**config.mk**
```make
export PLATFORM = asap7
export DESIGN_NAME = mem_port_seq
export DESIGN_NICKNAME = d
export VERILOG_FILES = /design/src/rtl/mem_port_seq.sv
export SDC_FILE = /design/constraint.sdc
export NUM_CORES = 1
export LEC_CHECK = 0
export BUFFER_PORTS_ARGS = -buffer_cell BUFx2_ASAP7_75t_R
export CORE_MARGIN = 0.75
export CORE_UTILIZATION = 53
export CORNER = BC
export DETAILED_ROUTE_END_ITERATION = 10
export PLACE_DENSITY = 0.83
export RECOVER_POWER = 25
export REMOVE_ABC_BUFFERS = 1
export SLEW_MARGIN = 20
export SYNTH_ARGS = -nofsm -noshare
export SYNTH_HDL_FRONTEND = slang
export SYNTH_SLANG_ARGS = --single-unit
```
**constraint.sdc**
```tcl
# times in ps, capacitances in fF
create_clock -name clk -period 200 [get_ports clk]
set_input_delay 30 -clock clk [delete_from_list [all_inputs] [get_ports clk]]
set_output_delay 30 -clock clk [all_outputs]
set_load 0.5 [all_outputs]
```
**src/rtl/mem_port_seq.sv**
```systemverilog
// Three-module burst sequencer sharing one single-port SRAM.
// Each module owns a slot; the external arbiter grant selects which slot issues a beat.
module mem_port_seq #(
  parameter int ADDR_W = 8,
  parameter int DATA_W = 8
) (
  input  logic                clk,
  input  logic                reset,
  input  logic [2:0]          req,
  input  logic [2:0]          req_wr,
  input  logic [3*ADDR_W-1:0] req_addr,
  input  logic [8:0]          req_len,
  input  logic [3*DATA_W-1:0] wdata,
  input  logic [1:0]          accmodule,
  output logic [2:0]          done,
  output logic [2:0]          busy,
  output logic                mem_en,
  output logic                mem_we,
  output logic [ADDR_W-1:0]   mem_addr,
  output logic [DATA_W-1:0]   mem_wdata,
  input  logic [DATA_W-1:0]   mem_rdata,
  output logic                rd_valid,
  output logic [1:0]          rd_id,
  output logic [DATA_W-1:0]   rd_data
);

  typedef enum logic [1:0] {
    S_IDLE,
    S_WAIT,
    S_ACTIVE,
    S_SUSP
  } slot_state_t;

  slot_state_t       state_q [3];
  slot_state_t       state_d [3];
  logic [2:0]        wr_q;
  logic [2:0]        wr_d;
  logic [ADDR_W-1:0] addr_q  [3];
  logic [ADDR_W-1:0] addr_d  [3];
  logic [2:0]        rem_q   [3];
  logic [2:0]        rem_d   [3];
  logic [2:0]        beat;
  logic [2:0]        last_beat;
  logic [2:0]        busy_d;
  logic              rd_valid_d;
  logic [1:0]        rd_id_d;

  // A beat issues only when the grant points at a slot holding an open burst.
  always_comb begin
    beat      = '0;
    last_beat = '0;
    for (int unsigned k = 0; k < 3; k++) begin
      beat[k]      = (accmodule == 2'(k + 1)) && (state_q[k] != S_IDLE);
      last_beat[k] = beat[k] && (rem_q[k] == '0);
    end
  end

  always_comb begin
    mem_en    = |beat;
    mem_we    = 1'b0;
    mem_addr  = '0;
    mem_wdata = '0;
    for (int unsigned k = 0; k < 3; k++) begin
      if (beat[k]) begin
        mem_we    = wr_q[k];
        mem_addr  = addr_q[k];
        mem_wdata = wdata[k*DATA_W +: DATA_W];
      end
    end
  end

  always_comb begin
    wr_d   = wr_q;
    busy_d = '0;
    for (int unsigned k = 0; k < 3; k++) begin
      state_d[k] = state_q[k];
      addr_d[k]  = addr_q[k];
      rem_d[k]   = rem_q[k];
      case (state_q[k])
        S_IDLE: begin
          if (req[k]) begin
            state_d[k] = S_WAIT;
            wr_d[k]    = req_wr[k];
            addr_d[k]  = req_addr[k*ADDR_W +: ADDR_W];
            rem_d[k]   = req_len[k*3 +: 3];
          end
        end
        S_WAIT, S_SUSP: begin
          if (beat[k]) state_d[k] = last_beat[k] ? S_IDLE : S_ACTIVE;
        end
        S_ACTIVE: begin
          if (beat[k]) state_d[k] = last_beat[k] ? S_IDLE : S_ACTIVE;
          else         state_d[k] = S_SUSP;
        end
        default: state_d[k] = S_IDLE;
      endcase
      if (beat[k]) begin
        addr_d[k] = addr_q[k] + 1'b1;
        rem_d[k]  = rem_q[k] - 1'b1;
      end
      busy_d[k] = (state_d[k] != S_IDLE);
    end
  end

  assign rd_valid_d = mem_en & ~mem_we;
  assign rd_id_d    = rd_valid_d ? accmodule : 2'b00;

  always_ff @(posedge clk) begin
    if (reset) begin
      for (int unsigned k = 0; k < 3; k++) begin
        state_q[k] <= S_IDLE;
        addr_q[k]  <= '0;
        rem_q[k]   <= '0;
      end
      wr_q     <= '0;
      done     <= '0;
      busy     <= '0;
      rd_valid <= 1'b0;
      rd_id    <= '0;
    end else begin
      for (int unsigned k = 0; k < 3; k++) begin
        state_q[k] <= state_d[k];
        addr_q[k]  <= addr_d[k];
        rem_q[k]   <= rem_d[k];
      end
      wr_q     <= wr_d;
      done     <= last_beat;
      busy     <= busy_d;
      rd_valid <= rd_valid_d;
      rd_id    <= rd_id_d;
    end
  end

  // SRAM data arrives in the cycle rd_valid is high; gate it instead of adding a second stage.
  assign rd_data = rd_valid ? mem_rdata : '0;

endmodule

```
==> results.toml, run 1 <==
[global_route]
grt_util_m3_pct = 23.7
grt_util_m4_pct = 3.89
track_usage_pct = 11.4
grt_start_max_net_pins = 17
grt_pass1_wl_mm = 1.65
top_usage_layer = "M2"
grt_use_m2_pct = 24.4
gr-total-overflow = 0
grt_pass1_vias = 3745

[timing]
grt_setup_unrepaired = "yes"
setup_viol = 18
relSlewSlack_pct = 75.0
hold_viol = 0
fmax_mhz = 4470
worst_slack_ps = -23.9
tightest_slew_ps = 80.1
finalCriticalPeriod_ps = 224
slew_violations = 0
fin_skew_ps = 4.12
fin_crit_sh_pct = 112

[route]
vias = 4035
ant_nets = 0
first_iter_violations = 75
first_pass_iters = 3
viasPerCell = 7.35
routed_wl_mm = 1.07
route.detailed.drc = 0
wl_per_cell_um = 1.95

[synthesis]
netlist.area_leader.share_pct = 33.7
synth_common_cells = "51 x DFFHQNx1, 43 x INVx1, 28 x OA21x2"
synth.distinct_cells = 36
synth_area_um2 = 44.2
ys_seq_elements = 51
synth.area.top_cells = "DFFHQNx1 34%, OA21x2 6.5%, AOI21x1 4.8%, INVx1 4.3%, OA211x2 4.2%"
yosysMostFrequentCell = "DFFHQNx1"
async_flop_share_pct = 0
ys.flop_type = "DFFHQNx1"
synth-seq-area-share_pct = 33.7
synth_cells = 343
yosysWarnings = 4
synth_top_area_cell = "DFFHQNx1"
synth_area_per_cell_um2 = 0.129

[clocking]
ctsRootBufferMaster = "BUFx2"
htreeDepth = 2
clock-sinks = 51
clk_pin_slew_ps = 31
numCtsBuffers = 5
clk_latency_ps = 42
cts_buffer_depth = 2
cts_tree = "done"

[die]
fp.dieH_um = 10.6
initial_utilization_pct = 54.7
core_um2 = 80.8
io_pins = 110
die_w_um = 10.6
die-area_um2 = 113
core.rowCount = 33

[setup_path]
arrival_ps = 194
cp-end-kind = "output pin"
start_kind = "register"
crit_type = "reg2out"
crit_required_ps = 170
critPathMaxFanout = 6

[pwr]
ir_drop_mv = 5.14
p_per_area_nw_per_um2 = 15800
power.leakage_uw = 0.0357

[run_status]
violations = "setup timing"
status = "finished, violations left"

[cells_and_area]
utilization_pct = 70.8
diodes = 0
drive_above_1_share_pct = 54.9
layout.nets = 559
stdcell_area_um2 = 57.2
syn_to_final_growth_pct = 29.4

[place]
hpwlAfterDp_um = 847
gp_congestion = 0.570
portBuffers = 109
place_ws_ps = 12.8
place_area_um2 = 55.7

[hold_path]
hp-class = "in2reg"

[job]
maxCapViolCount = 0
layout make-up:
type,instances,area (um2)
multi-input cells,227,25.9
fillers,437,23.6
flip-flops and latches,51,14.9
repair buffers,155,12.1
inverters,44,2.01
well taps,66,1.92
clock buffers,6,0.437
what timing repair did:
item                                    in CTS  in global routing
setup buffers                                2                  2
endpoints found under the hold margin        0                  3
hold buffers                                 0                  3
pin swaps                                    8                  8
endpoints found under the setup margin      18                 18
cloned                                       1                  0
resized for setup                           14                  8
cell families after synthesis:
group                     Yosys count  share of synthesized area (%)
and+or+nand+nor                    97                           21.0
AOI/OAI and AO/OA                 127                           36.3
buffers and inverters              66                           8.31
xor gates and xnor gates            2                          0.726
DFF                                51                           33.7
worst max-delay path, stage by stage, from the launching register on:
cell	delay (ps)
DFFHQNx2	55
AND2x4	20
OR3x2	29
OA222x2	30
INVx2	7
BUFx3	11
per-stage QoR:
stage	power, uW	std cells	hold WS (ps)	TNS (ps)
floorplan	642	321	24.7	0
global placement	749	535	40.5	0
detailed placement	752	535	40.4	0
CTS	898	544	0.293	-315
global route	926	549	0.604	-417
finish	903	549	1.82	-305
registers in the layout, indices dropped and copies added, names as in the netlist:
register  flops
wr_q          3
done          3
rd_id         2
rd_valid      1
rem_q         9
state_q       6
addr_q       24
busy          3
cells in the final DEF (no fill, tap or decap), types with 6 or more instances in the layout:
cell type and count:
INVx1 38, BUFx3 48, AND4x1 6, OR3x1 13
OR4x1 11, OA211x2 16, AOI21x1 18, AND3x1 14
DFFHQNx1 49, NOR2x1 8, NAND2x1 12, OA222x2 9
AO222x2 8, BUFx2 112, OA21x2 28, AND2x2 16
INVx2 6, AO21x1 12, AO32x1 12
routing by layer:
layer | up-vias | routed length (um)
M7 | - | 0
M6 | 0 | 0
M5 | 0 | 53
M4 | 69 | 137
M3 | 287 | 523
M2 | 2116 | 357
M1 | 1563 | -
where the power goes:
part | internal (uW) | switching, uW
clock | 40.7 | 115
combinational | 157 | 133
sequential | 426 | 29.8
total | 625 | 279
final timing paths:
path | from | end | slack, ps | depth (start not counted)
setup / recovery | state_q[0][3] | mem_we | -24 | 5
hold / removal | req_len[5] | rem_q[0][5] | 2 | 3
setup reg to reg | state_q[0][3] | addr_q[0][8] | 25 | 6
hold reg to reg | addr_q[0][18] | addr_q[0][18] | 42 | 1
(Power assumes the default switching activity.)
==> run 2, diff against run 1 <==
--- a/config.mk
+++ b/config.mk
@@ -6,11 +6,12 @@
 export NUM_CORES = 1
 export LEC_CHECK = 0
 export BUFFER_PORTS_ARGS = -buffer_cell BUFx2_ASAP7_75t_R
+export CAP_MARGIN = 20
 export CORE_MARGIN = 0.75
-export CORE_UTILIZATION = 53
+export CORE_UTILIZATION = 57
 export CORNER = BC
 export DETAILED_ROUTE_END_ITERATION = 10
-export PLACE_DENSITY = 0.83
+export PLACE_DENSITY = 0.88
 export RECOVER_POWER = 25
 export REMOVE_ABC_BUFFERS = 1
 export SLEW_MARGIN = 20
==> constraint.sdc (replaced) <==
# times in ps, capacitances in fF
create_clock -name clk -period 280 [get_ports clk]
set_input_delay 42 -clock clk [delete_from_list [all_inputs] [get_ports clk]]
set_output_delay 42 -clock clk [all_outputs]
set_load 0.5 [all_outputs]
==> run 2 against run 1 <==
Against the previous run:
- the run now ends clean
- cell count fell by 7.5%
- die area fell by 6.0%
- sequential cell count did not move
- design area fell by 6.3%
- highest routed layer unchanged
==> results.toml, run 2 (synthesis results as in run 1) <==
[run_status]
status = "complete, no violations"

[clocking]
htreeDepth = 2
clk_latency_ps = 44
numCtsBuffers = 5
cts_buffer_depth = 2
ctsHoldBuffers = 0
clock-sinks = 51
cts_tree = "done"
ctsRootBufferMaster = "BUFx2"
clk_pin_slew_ps = 36

[global_route]
gr-total-overflow = 0
grt_pass1_wl_mm = 1.66
grt_pass1_vias = 3606
grt_start_max_net_pins = 19
track_usage_pct = 11.8

[timing]
slew_violations = 0
setup_viol = 0
worst_slack_ps = 9.58
relSlewSlack_pct = 77.3
tightest_slew_ps = 72.5
fin_skew_ps = 4.35
hold_viol = 0
finalCriticalPeriod_ps = 270
fmax_mhz = 3700
grt_setup_unrepaired = "no"
fin_crit_sh_pct = 96.6
tns_ps = 0

[place]
place_ws_ps = 26.7
portBuffers = 109
gp_congestion = 0.585
hpwlAfterDp_um = 804

[cells_and_area]
layout_commonest_cell = "BUFx2"
layout.nets = 518
syn_to_final_growth_pct = 21.3
regMostFlops = "addr_q"
utilization_pct = 70.9
top_regs = "addr_q: 24 flops, rem_q: 9 flops, state_q: 6 flops"
largest_reg_flops = 24
drive_above_1_share_pct = 48.9
layout_common_cells = "114 x BUFx2, 51 x DFFHQNx1, 43 x INVx1, 28 x OA21x2, 18 x AOI21x1"
fillers = 421
diodes = 0

[setup_path]
crit_type = "reg2out"
crit_chain = "AND2x2, OR3x2, OA222x2, INVx1, BUFx2"
arrival_ps = 228
crit_required_ps = 238
start_kind = "register"
crit_slowest_cell = "DFFHQNx1"
critPathMaxFanout = 15
cpPeakStageDelay_ps = 54
cp-end-kind = "output pin"

[die]
core_um2 = 75.6
die_w_um = 10.3
fp.dieH_um = 10.3
io_pins = 110
core.rowCount = 32
die-area_um2 = 106
initial_utilization_pct = 58.5

[route]
first_pass_iters = 4
vias = 3745
first_iter_violations = 127
ant_nets = 0
route.detailed.drc = 0
viasPerCell = 7.37
routed_wl_mm = 1.03
wl_per_cell_um = 2.02

[pwr]
power.leakage_uw = 0.0317
p_per_area_nw_per_um2 = 12300
ir_drop_mv = 3.60

[hold_path]
hp-class = "in2reg"

[job]
maxCapViolCount = 0
run 2: cell count changes in the layout (fill, tap and decap cells not counted), sizes merged:
cell / delta
INV: +1
OR3: -1
BUF: -39
run 2: critical path: cells and delay by family (launching register included):
kind	cells	cell delay (ps)
and+or+nand+nor	2	69
DFF	1	54
AOI/OAI and AO/OA	1	36
buffers and inverters	2	20
run 2: power breakdown:
part / switching [uW] / internal, uW / total, uW
sequential: 27.3 / 305 / 332
combinational: 83.4 / 93.1 / 177
clock: 92.3 / 59.7 / 152
total: 203 / 457 / 660
run 2: through the flow:
step	instances	instance area, um2	hold WS (ps)	total power, uW
after floorplan	321	42.5	36.7	459
after CTS	508	53.6	10.2	658
after global routing	508	53.6	7.75	677
after detailed placement	500	52.8	41.5	517
final	508	53.6	9.41	660
after global placement	500	52.8	41.4	515
run 2: final timing paths:
path,from,endpoint,slack (ps),cells past startpoint
max,state_q[0][3],mem_we,10,5
min,req_len[2],rem_q[0][2],9,3
max reg2reg,state_q[0][2],addr_q[0][11],83,5
min reg2reg,addr_q[0][18],addr_q[0][18],44,1
run 2: what timing repair did:
action,4_1_cts,5_1_grt
resized for setup,1,0
endpoints found under the setup margin,1,0
setup buffers,0,0
run 2: layer usage:
layer | vias to the layer above | GRT usage [%] | share of wire, % | wire length, um
M4 | 34 | 3.82 | 13 | 131
M5 | 0 | 2.19 | 1.9 | 20
M2 | 1955 | 26.5 | 36 | 368
M6 | 0 | 0 | 0 | 0
M3 | 275 | 24.5 | 49 | 505
M7 | - | 0 | 0 | 0
M1 | 1481 | - | - | -
run 2: final cells by class:
type	count	area [um2]	area share [%]
multi-input cells	226	25.7	47.9
clock inverters	1	0.0729	0.136
inverters	44	1.94	3.62
clock buffers	7	0.714	1.33
repair buffers	115	8.47	15.8
well taps	64	1.87	3.48
flip-flops and latches	51	14.9	27.7
